**config.mk**
```make
export PLATFORM = ihp-sg13g2
export DESIGN_NAME = program_rom_loader
export DESIGN_NICKNAME = d
export VERILOG_FILES = /design/src/rtl/program_rom_loader.sv
export SDC_FILE = /design/constraint.sdc
export NUM_CORES = 1
export LEC_CHECK = 0
export ABC_AREA = 1
export BUFFER_PORTS_ARGS = -buffer_cell sg13g2_buf_4
export CORE_UTILIZATION = 40
export CTS_CLUSTER_SIZE = 6
export DETAILED_ROUTE_END_ITERATION = 10
export GPL_ROUTABILITY_DRIVEN = 0
export PLACE_DENSITY_LB_ADDON = 0.1
export SLEW_MARGIN = 20
export SYNTH_ARGS = -nofsm -noshare
export SYNTH_HDL_FRONTEND = slang
export SYNTH_SLANG_ARGS = --single-unit
```
**constraint.sdc**
```tcl
create_clock -name clk -period 1.2 [get_ports clk]
set_input_delay 0.3 -clock clk [delete_from_list [all_inputs] [get_ports clk]]
set_output_delay 0.3 -clock clk [all_outputs]
set_load 0.005 [all_outputs]
```
**src/rtl/program_rom_loader.sv**
```systemverilog
// Byte-stream program loader for the 20-bit instruction ROM: packs three bytes
// per word, writes words to consecutive addresses and flags completion or framing errors.
module program_rom_loader #(
  parameter int ADDR_W = 10
) (
  input  logic              clk,
  input  logic              rst_n,
  input  logic              start,
  input  logic [7:0]        byte_in,
  input  logic              byte_valid,
  output logic              byte_ready,
  output logic [ADDR_W-1:0] rom_addr,
  output logic [19:0]       rom_data,
  output logic              rom_en,
  output logic              rom_rw,
  output logic              done_loading,
  output logic              error,
  output logic [ADDR_W:0]   word_count
);

  typedef enum logic [2:0] {
    ST_IDLE  = 3'd0,
    ST_B0    = 3'd1,
    ST_B1    = 3'd2,
    ST_B2    = 3'd3,
    ST_WRITE = 3'd4,
    ST_DONE  = 3'd5,
    ST_ERR   = 3'd6
  } state_t;

  localparam logic [ADDR_W:0] CAPACITY = {1'b1, {ADDR_W{1'b0}}};
  localparam logic [19:0]     TERMINATOR = 20'h00000;

  // First byte carries only the opcode nibble; the upper nibble must be clear.
  function automatic logic framing_bad(input logic [7:0] b0);
    framing_bad = (b0[7:4] != 4'h0);
  endfunction

  function automatic logic [19:0] assemble_word(input logic [3:0] nib,
                                                input logic [7:0] mid,
                                                input logic [7:0] low);
    assemble_word = {nib, mid, low};
  endfunction

  state_t          state_r;
  logic [3:0]      nib_r;
  logic [7:0]      mid_r;

  logic            accept_s;
  logic            arm_s;
  logic [19:0]     word_s;
  logic [ADDR_W:0] next_count_s;
  logic            count_full_s;

  // Handshake qualification, word assembly and capacity look-ahead.
  always_comb begin
    accept_s     = 1'b0;
    arm_s        = 1'b0;
    word_s       = 20'h00000;
    next_count_s = word_count + {{ADDR_W{1'b0}}, 1'b1};
    count_full_s = 1'b0;
    if (byte_valid && byte_ready) begin
      accept_s = 1'b1;
    end else begin
      accept_s = 1'b0;
    end
    if (start && ((state_r == ST_IDLE) || (state_r == ST_DONE) || (state_r == ST_ERR))) begin
      arm_s = 1'b1;
    end else begin
      arm_s = 1'b0;
    end
    word_s = assemble_word(nib_r, mid_r, byte_in);
    if (next_count_s == CAPACITY) begin
      count_full_s = 1'b1;
    end else begin
      count_full_s = 1'b0;
    end
  end

  // Loader FSM; every output is a register updated alongside the state.
  always_ff @(posedge clk or negedge rst_n) begin
    if (!rst_n) begin
      state_r      <= ST_IDLE;
      nib_r        <= 4'h0;
      mid_r        <= 8'h00;
      byte_ready   <= 1'b0;
      rom_addr     <= {ADDR_W{1'b0}};
      rom_data     <= 20'h00000;
      rom_en       <= 1'b0;
      rom_rw       <= 1'b1;
      done_loading <= 1'b0;
      error        <= 1'b0;
      word_count   <= {(ADDR_W+1){1'b0}};
    end else if (arm_s) begin
      state_r      <= ST_B0;
      byte_ready   <= 1'b1;
      rom_en       <= 1'b0;
      rom_rw       <= 1'b1;
      done_loading <= 1'b0;
      error        <= 1'b0;
      word_count   <= {(ADDR_W+1){1'b0}};
    end else begin
      case (state_r)
        ST_IDLE: begin
          byte_ready <= 1'b0;
        end

        ST_B0: begin
          if (accept_s) begin
            if (framing_bad(byte_in)) begin
              state_r      <= ST_ERR;
              byte_ready   <= 1'b0;
              error        <= 1'b1;
              done_loading <= 1'b0;
            end else begin
              nib_r   <= byte_in[3:0];
              state_r <= ST_B1;
            end
          end
        end

        ST_B1: begin
          if (accept_s) begin
            mid_r   <= byte_in;
            state_r <= ST_B2;
          end
        end

        ST_B2: begin
          if (accept_s) begin
            byte_ready <= 1'b0;
            // The all-zero terminator word ends the load and is never written.
            if (word_s == TERMINATOR) begin
              state_r      <= ST_DONE;
              done_loading <= 1'b1;
            end else begin
              state_r  <= ST_WRITE;
              rom_addr <= word_count[ADDR_W-1:0];
              rom_data <= word_s;
              rom_en   <= 1'b1;
              rom_rw   <= 1'b0;
            end
          end
        end

        ST_WRITE: begin
          rom_en     <= 1'b0;
          rom_rw     <= 1'b1;
          word_count <= next_count_s;
          if (count_full_s) begin
            state_r      <= ST_DONE;
            byte_ready   <= 1'b0;
            done_loading <= 1'b1;
          end else begin
            state_r    <= ST_B0;
            byte_ready <= 1'b1;
          end
        end

        ST_DONE: begin
          byte_ready   <= 1'b0;
          done_loading <= 1'b1;
        end

        ST_ERR: begin
          byte_ready   <= 1'b0;
          done_loading <= 1'b0;
          error        <= 1'b1;
        end

        default: begin
          state_r    <= ST_IDLE;
          byte_ready <= 1'b0;
          rom_en     <= 1'b0;
          rom_rw     <= 1'b1;
        end
      endcase
    end
  end

endmodule

```
==> results of run 1 <==
[area by class of cell]
cell class / count / area, µm² / share of cell area (%)
Clock buffer: 17 / 392 / 5.78
Clock inverter: 3 / 16.3 / 0.241
Inverter: 31 / 187 / 2.76
Multi-Input combinational cell: 185 / 1700 / 25.1
Sequential cell: 61 / 3000 / 44.3
Timing Repair Buffer: 125 / 1480 / 21.8
[timing repair]
item / 4_1_cts / 5_1_grt
setup buffers: 1 / 7
setup endpoints to repair: 1 / 39
pin swaps: 1 / 6
resized for setup: 0 / 25
gates cloned: 0 / 0
[registers in the layout (all words and copies together) (netlist names)]
register	flops
byte_ready	1
done_loading	1
error	1
mid_r	8
nib_r	4
rom_addr	10
rom_data	20
rom_en	1
rom_rw	1
state_r	3
word_count	11
[layout by cell type (no fill, tap or decap), drive strengths merged]
cell and count:
nand2b 2, mux2 12, buf 142, dfrbpq 61, nor2b 3, xnor2 2
nand3 13, o21ai 35, nor2 30, a21oi 8, nand2 65, a22oi 1
nand3b 2, nor3 12, inv 34
[per-stage QoR]
stage          TNS, ns  hold WS (ns)  setup slack, ns  power (mW)
2_1_floorplan        0         0.266           0.0318        4.83
3_3_place_gp     -1.63         0.281          -0.0797        5.78
3_5_place_dp     -3.18         0.280           -0.146        5.79
4_1_cts              0         0.159           0.0124        7.39
5_1_grt         -0.104         0.149          -0.0301        7.88
6_report             0         0.172           0.0744        7.43
[cell families (layout without fill, tap and decap cells)]
logic type	after synthesis	after routing	synth area share, %
AO/OA/AOI/OAI	44	44	7.97
XOR/XNOR	2	2	0.577
buffers and inverters	40	176	7.54
flip-flops	61	61	59.4
multiplexers	12	12	4.33
AND/OR/NAND/NOR	127	127	20.2
[power groups by stage]
| stage | Sequential, mW | Clock [mW] | Combinational (mW) |
|---|---|---|---|
| after floorplan | 3.94 | 0 | 0.894 |
| after global placement | 3.98 | 0 | 1.80 |
| after detailed placement | 3.99 | 0 | 1.80 |
| after CTS | 3.96 | 1.61 | 1.82 |
| after global routing | 4.06 | 1.71 | 2.11 |
| final | 3.99 | 1.58 | 1.86 |
[layer usage]
metal | wire [µm] | share of wire (%) | GRT usage (%)
Metal2 | 5080 | 54 | 15.6
Metal3 | 4180 | 45 | 10.2
Metal5 | 0 | 0 | 0
Metal4 | 64 | 0.69 | 0
[critical path: cells and delay by family (launching register included)]
kind            cells  cell delay, ns
simple gates        4            0.35
buf+inv             3            0.26
flops               1            0.21
compound gates      2            0.18
[worst min-delay path by stage]
| stage | from | to | slack, ns | depth (start not counted) |
|---|---|---|---|---|
| after global routing | byte_in[4] | rom_data[4]$_DFFE_PN0P_ | 0.15 | 3 |
| final | byte_in[5] | mid_r[5]$_DFFE_PN0P_ | 0.17 | 3 |
| after global placement | error$_DFFE_PN0P_ | error$_DFFE_PN0P_ | 0.28 | 2 |
| after floorplan | rom_rw$_DFFE_PN1P_ | rom_rw$_DFFE_PN1P_ | 0.27 | 2 |
| after CTS | byte_in[5] | mid_r[5]$_DFFE_PN0P_ | 0.16 | 3 |
| after detailed placement | error$_DFFE_PN0P_ | error$_DFFE_PN0P_ | 0.28 | 2 |
==> flow_summary.toml, run 1 <==
[outcome]
outcome = "finished with violations"
failed_checks = "fanout limit"

[global_route]
grt_max_degree = 17
grt_overflow_total = 0
grt_first_pass_wirelength_um = 14900
grt_usage_pct = 6.30
grt_pass1_vias = 2384
antenna_found_initial = 0

[power]
ir_worst_vdd_uv = 13600
leakage_nw = 385
power_density_nw_per_um2 = 1100
seq_power_share_pct = 53.7
swShare_pct = 22.7
switching_power_mw = 1.68
combPwrFrac_pct = 25.1
power.share.clock_pct = 21.2
p_int_mw = 5.75

[flow_run]
maxCapViolCount = 0

[timing]
slew_headroom_pct = 92.4
tightestPinTransition_ns = 0.191
rsz0062_at_grt = "true"
clock_skew_ns = 0.00190
final-setup-viol-count = 0
final-hold-violation-count = 0
max_freq_ghz = 0.888
slew_viol_final = 0
fin_crit_sh_pct = 93.8
period_needed_ns = 1.13
drv_fanout = 1

[cells_and_area]
finalNonFillerCells = 422
design_area_um2 = 6780
nets = 433
fillCellCount = 700
fin_util_pct = 55.3
areaGrowthSynthToFinish_pct = 34.7
final_layout_size_suffix_gt1_share_pct = 28.4
n_antenna_cell = 0

[yosys]
synth_top_area_share_pct = 59.4
syn_area_um2 = 5030
synthDistinctLibCells = 24
seq_area_frac_synth_pct = 59.4
synthCells = 286
ys_warn_count = 1
ys_ff_latch = 61
yosysMostFrequentCell = "nand2_1"
synth_nets = 298
yosysTopAreaCell = "dfrbpq_1"
yosys-top-cells-count = "nand2_1 (63), dfrbpq_1 (61), o21ai_1 (35), inv_1 (28), nor2_1 (28)"
syn_avg_cell_area_um2 = 17.6
synth_flop_cell = "dfrbpq_1"
ys_top_cells_by_area = "dfrbpq_1 (59%), nand2_1 (9.1%), o21ai_1 (6.3%), mux2_1 (4.3%), nor2_1 (4.0%)"

[clock_network]
cts_max_level = 4
cts_buffer_depth = 2
postCtsHoldBufs = 0
clock_latency_ns = 0.33
cts_made_buffers = 17
cts_tree = "done"
clk_pin_slew_ns = 0.03
clockRootBuffer = "buf_4"
cts.sink_count = 61

[routing]
vias = 2246
antenna_left = 0
firstDrtPassIters = 4
avgViaCountPerCell = 5.32
wl_per_cell_um = 22.1
drtIter0Drc = 79
wl_um = 9320
drc_errors = 0

[hold_path]
hold_path.class = "in2reg"

[setup_path]
rr_endpoint = "state_r[0]$_DFFE_PN0P_"
crit_end = "state_r[0]$_DFFE_PN0P_"
critPathKind = "reg2reg"
crit_chain = "inv_8 > nand3_1 > nand2_1 > nand3_1 > buf_1 > a22oi_1 > buf_1 > nor2_1 > a21oi_1"
worstPathMaxFanout = 4
worstRegToRegCells = 9
crit_path_top_delay_cell = "dfrbpq_2"
max_stage_delay_ns = 0.21
crit_start = "state_r[0]$_DFFE_PN0P_"
endpoint_kind = "flop"
cp-start-kind = "flop"
reg2reg_from = "state_r[0]$_DFFE_PN0P_"
cp.arrival_ns = 1.33
r2r_slack_ns = 0.07
critPathRequiredTime_ns = 1.40

[placed_design]
place_area_um2 = 6220
hpwl_um = 7310
placement.io_buffers = 57
dpl.cell_count = 394

[floorplan]
start_util_pct = 41.0
ios = 58
dieWidth_um = 147
die_h_um = 147
die-area_um2 = 21700
tap_cells = 0
rows = 29
coreArea_um2 = 12300
(Power assumes the default switching activity.)
==> inputs of run 2 (changes only) <==
--- a/config.mk
+++ b/config.mk
@@ -6,10 +6,10 @@
 export NUM_CORES = 1
 export LEC_CHECK = 0
 export ABC_AREA = 1
-export BUFFER_PORTS_ARGS = -buffer_cell sg13g2_buf_4
 export CORE_UTILIZATION = 40
 export CTS_CLUSTER_SIZE = 6
 export DETAILED_ROUTE_END_ITERATION = 10
+export DONT_BUFFER_PORTS = 1
 export GPL_ROUTABILITY_DRIVEN = 0
 export PLACE_DENSITY_LB_ADDON = 0.1
 export SLEW_MARGIN = 20
==> run 2 against run 1 <==
Compared with the run above:
- core utilization down 8.6 points
- maximum frequency down 0.45%
- routed wire length down 5.2%
- global-route usage down 0.32 points
- sequential power about the same
- combinational power down 29%
- the flow still finishes with violations (fanout limit)
==> flow_summary.toml, run 2 (same netlist as run 1, synthesis figures left out) <==
[placed_design]
place_area_um2 = 5240
dpl.cell_count = 319
dp_slack_ns = -0.0417
placement.io_buffers = 0
hpwl_um = 6690

[timing]
final-hold-violation-count = 0
period_needed_ns = 1.13
fin_crit_sh_pct = 94.2
rsz0062_at_grt = "true"
clock_skew_ns = 0.00591
hold_ws_ns = 0.0731
drv_fanout = 1
max_freq_ghz = 0.884
slew_viol_final = 0
slew_headroom_pct = 92.5
tightestPinTransition_ns = 0.188
fin_setup_tns_ns = 0
setup_slack_ns = 0.0693
final-setup-viol-count = 0

[routing]
antenna_left = 0
avgViaCountPerCell = 5.85
wl_per_cell_um = 25.6
drtIter0Drc = 78
wl_um = 8840
drc_errors = 0
vias = 2019
firstDrtPassIters = 4

[floorplan]
tap_cells = 0
start_util_pct = 41.0
die-area_um2 = 21700
ios = 58
coreArea_um2 = 12300
dieWidth_um = 147
rows = 29
die_h_um = 147

[power]
ir_worst_vdd_uv = 9740
total_power_mw = 6.88
leakage_nw = 438
power_density_nw_per_um2 = 1200

[clock_network]
cts_max_level = 4
cts_tree = "done"
clk_pin_slew_ns = 0.03
clockRootBuffer = "buf_4"
cts.sink_count = 61
cts_made_buffers = 17
cts_buffer_depth = 2
clock_latency_ns = 0.33
postCtsHoldBufs = 0

[setup_path]
crit_chain = "inv_8 > nand3_1 > nand2_1 > nand3_1 > buf_1 > a22oi_1 > buf_2 > buf_2 > o21ai_1"
cp_num_cells = 9
critPathRequiredTime_ns = 1.41
max_stage_delay_ns = 0.21
crit_end = "state_r[1]$_DFFE_PN0P_"
critPathKind = "reg2reg"
crit_start = "state_r[0]$_DFFE_PN0P_"
crit_buf_inv = 4
worstPathMaxFanout = 4
cp_top_family = "buffers and inverters"
endpoint_kind = "flop"
reg2reg_from = "state_r[0]$_DFFE_PN0P_"
worstRegToRegCells = 9
crit_path_top_delay_cell = "dfrbpq_2"
rr_endpoint = "state_r[1]$_DFFE_PN0P_"
r2r_slack_ns = 0.07
cp-start-kind = "flop"
cp.arrival_ns = 1.34

[cells_and_area]
fillCellCount = 731
areaGrowthSynthToFinish_pct = 13.8
layout_common_cells = "nand2_1 (62), dfrbpq_1 (59), o21ai_1 (35), buf_1 (35), inv_1 (29)"
final_layout_size_suffix_gt1_share_pct = 13.9
fin_util_pct = 46.7
design_area_um2 = 5730
top_register = "rom_data"
largest_reg_flops = 20
nets = 356
final_common_cell = "nand2_1"
n_antenna_cell = 0
reg.largest.list = "rom_data (20), word_count (11), rom_addr (10)"
finalNonFillerCells = 345

[outcome]
failed_checks = "fanout limit"
outcome = "finished with violations"

[global_route]
antenna_found_initial = 0
grt_pass1_vias = 2196
grt_overflow_total = 0
grt_max_degree = 62
grt_first_pass_wirelength_um = 14000
grt_usage_pct = 5.97

[hold_path]
hold_path.class = "in2async"

[flow_run]
maxCapViolCount = 0
[run 2: report_power, final]
part / internal, mW / switching [mW]
sequential: 3.69 / 0.309
combinational: 0.626 / 0.689
clock: 1.01 / 0.555
[run 2: how the worst min path moves through the flow]
stage / to / slack (ns)
after global placement: rom_rw$_DFFE_PN1P_ / 0.28
after CTS: nib_r[3]$_DFFE_PN0P_ / 0.06
after global routing: word_count[7]$_DFFE_PN0P_ / 0.05
final: word_count[7]$_DFFE_PN0P_ / 0.07
after floorplan: rom_rw$_DFFE_PN1P_ / 0.27
after detailed placement: rom_rw$_DFFE_PN1P_ / 0.29
[run 2: per-layer routing]
layer	wire [µm]	vias up	part of all wire [%]	track usage [%]
Metal1	-	1096	-	-
Metal2	4430	914	50	13.7
Metal3	4320	9	49	10.5
Metal4	89	0	1.0	0
Metal5	0	-	0	0
[run 2: worst register-to-register path, stage by stage, from the launching register on]
cell and delay [ns]:
dfrbpq_2 0.21, inv_8 0.03, nand3_1 0.10, nand2_1 0.06, nand3_1 0.15, buf_1 0.11, a22oi_1 0.12, buf_2 0.11
buf_2 0.07, o21ai_1 0.05
[run 2: cell type report]
class | count | area (µm²) | area share, %
clock inverters | 3 | 16.3 | 0.285
inverters | 31 | 189 | 3.30
multi-input cells | 185 | 1680 | 29.4
flip-flops and latches | 61 | 2990 | 52.2
repair buffers | 48 | 455 | 7.95
clock buffers | 17 | 392 | 6.84
[run 2: repair_timing]
| item | in CTS | in global routing |
|---|---|---|
| endpoints found under the setup margin | 3 | 24 |
| setup buffers | 4 | 3 |
| gates resized for setup | 0 | 14 |
| pin swaps | 1 | 6 |
| cloned | 0 | 0 |
==> inputs of run 3 (changes only) <==
--- a/config.mk
+++ b/config.mk
@@ -11,7 +11,8 @@
 export DETAILED_ROUTE_END_ITERATION = 10
 export DONT_BUFFER_PORTS = 1
 export GPL_ROUTABILITY_DRIVEN = 0
-export PLACE_DENSITY_LB_ADDON = 0.1
+export HOLD_SLACK_MARGIN = 0.06
+export PLACE_DENSITY = 0.7
 export SLEW_MARGIN = 20
 export SYNTH_ARGS = -nofsm -noshare
 export SYNTH_HDL_FRONTEND = slang
==> run 3 against run 2 <==
Compared with the run above:
- the run still ends with fanout limit unresolved
- critical path depth stayed put
- final area is 0.16% higher
- clock power is essentially flat
- largest cell class unchanged
- worst setup slack got worse by 0.0052 ns
- combinational power is 5% lower
==> flow_summary.toml, run 3 (same netlist as run 1, synthesis figures left out) <==
[outcome]
outcome = "finished with violations"
failed_checks = "fanout limit"

[routing]
wl_per_cell_um = 25.9
vias = 2023
wl_metal3_um = 4150
wl_um = 8890
metal2_length_um = 4690
firstDrtPassIters = 4
drc_errors = 0
antenna_left = 0
drtIter0Drc = 97
avgViaCountPerCell = 5.90
wl_metal4_um = 58

[floorplan]
ios = 58
coreArea_um2 = 12300
die_h_um = 147
dieWidth_um = 147
tap_cells = 0
start_util_pct = 41.0
rows = 29
die-area_um2 = 21700

[cells_and_area]
reg.largest.list = "rom_data (20), word_count (11), rom_addr (10)"
nets = 354
layout_common_cells = "nand2_1 (61), dfrbpq_1 (59), o21ai_1 (35), buf_1 (31), inv_1 (30)"
final_common_cell = "nand2_1"
regArea_um2 = 2990
n_antenna_cell = 0
largest_reg_flops = 20
fillCellCount = 718
final_layout_size_suffix_gt1_share_pct = 13.4
multiInputGateArea_um2 = 1680
top_register = "rom_data"
areaGrowthSynthToFinish_pct = 14.0

[power]
power_density_nw_per_um2 = 1190
total_power_mw = 6.85
p_int_mw = 5.27
seq_power_share_pct = 58.6
leakage_nw = 441
switching_power_mw = 1.58
combPwrFrac_pct = 18.4
ir_worst_vdd_uv = 9840
power.share.clock_pct = 23.0
swShare_pct = 23.0

[setup_path]
cp_top_family = "simple AND/OR/NAND/NOR gates"
crit_chain = "inv_8 > nor2_1 > nand2_2 > nand3_1 > buf_4 > buf_2 > nand2_1 > nor3_1 > a21oi_1"
critPathKind = "reg2reg"
crit_buf_inv = 3
worstPathMaxFanout = 5
endpoint_kind = "flop"
cp-start-kind = "flop"
crit_path_top_delay_cell = "dfrbpq_2"
max_stage_delay_ns = 0.21
critPathRequiredTime_ns = 1.42
cp.arrival_ns = 1.35

[clock_network]
cts_buffer_depth = 2
clk_pin_slew_ns = 0.03
cts_made_buffers = 17
cts_max_level = 4
cts.sink_count = 61
clockRootBuffer = "buf_4"
clock_latency_ns = 0.34
cts_tree = "done"

[global_route]
grt_usage_pct = 5.91
grt_max_degree = 62
grt_pass1_vias = 2094
grt_overflow_total = 0
grt_first_pass_wirelength_um = 13800
antenna_found_initial = 0

[timing]
drv_fanout = 2
slew_headroom_pct = 77.9
rsz0062_at_grt = "false"
hold_ws_ns = 0.0703
clock_skew_ns = 0.00431
fin_crit_sh_pct = 94.7
final-hold-violation-count = 0
final-setup-viol-count = 0
tightestPinTransition_ns = 0.555
period_needed_ns = 1.14
max_freq_ghz = 0.880
slew_viol_final = 0

[flow_run]
maxCapViolCount = 0

[placed_design]
hpwl_um = 6540
placement.io_buffers = 0

[hold_path]
hold_path.class = "in2async"
run 3: path summary, 6_finish.rpt:
path,start,cells past startpoint,slack (ns),endpoint
worst max-delay path,state_r[0]$_DFFE_PN0P_,9,0.06,state_r[0]$_DFFE_PN0P_
worst min-delay path,rst_n,0,0.07,rom_addr[6]$_DFFE_PN0P_
worst max register to register,state_r[0]$_DFFE_PN0P_,9,0.06,state_r[0]$_DFFE_PN0P_
worst min register to register,rom_data[6]$_DFFE_PN0P_,2,0.30,rom_data[6]$_DFFE_PN0P_
max in group asynchronous,rst_n,1,0.22,rom_addr[7]$_DFFE_PN0P_
min in group clk,byte_in[3],2,0.08,nib_r[3]$_DFFE_PN0P_
run 3: cell type report:
class                           count  share of cell area [%]
Sequential cell                    61                    52.2
Multi-Input combinational cell    185                    29.3
Timing Repair Buffer               46                    8.13
Clock buffer                       17                    6.83
Inverter                           31                    3.26
Clock inverter                      3                   0.285
run 3: through the flow:
step                setup slack [ns]  std cells  setup TNS [ns]  util [%]  instance area [µm²]
global placement             0.00557        309               0      42.1                 5160
global route                  0.0115        343               0      46.8                 5740
finish                        0.0641        343               0      46.8                 5740
detailed placement           -0.0396        309         -0.0881      42.1                 5160
floorplan                     0.0318        286               0         -                 5030
CTS                           0.0289        334               0      45.8                 5610
run 3: metal layers:
metal   share of wire [%]  GRT usage [%]  vias up
Metal5                  0              0        -
Metal4               0.65              0        0
Metal3                 47           9.84       17
Metal2                 53           14.3      917
Metal1                  -              -     1089
run 3: power by group through the flow:
stage                     Sequential (mW)  Clock [mW]  Combinational, mW
after floorplan                      3.94           0              0.894
after global placement               4.05           0               1.12
after detailed placement             4.05           0               1.15
after CTS                            4.03        1.60               1.20
after global routing                 4.09        1.71               1.43
final                                4.01        1.57               1.26
run 3: repair_timing:
action | CTS | global route
endpoints found under the hold margin | 1 | 21
gates resized for setup | 0 | 9
hold buffers | 1 | 2
pin swaps | 2 | 7
setup endpoints to repair | 3 | 28
setup buffers | 4 | 7
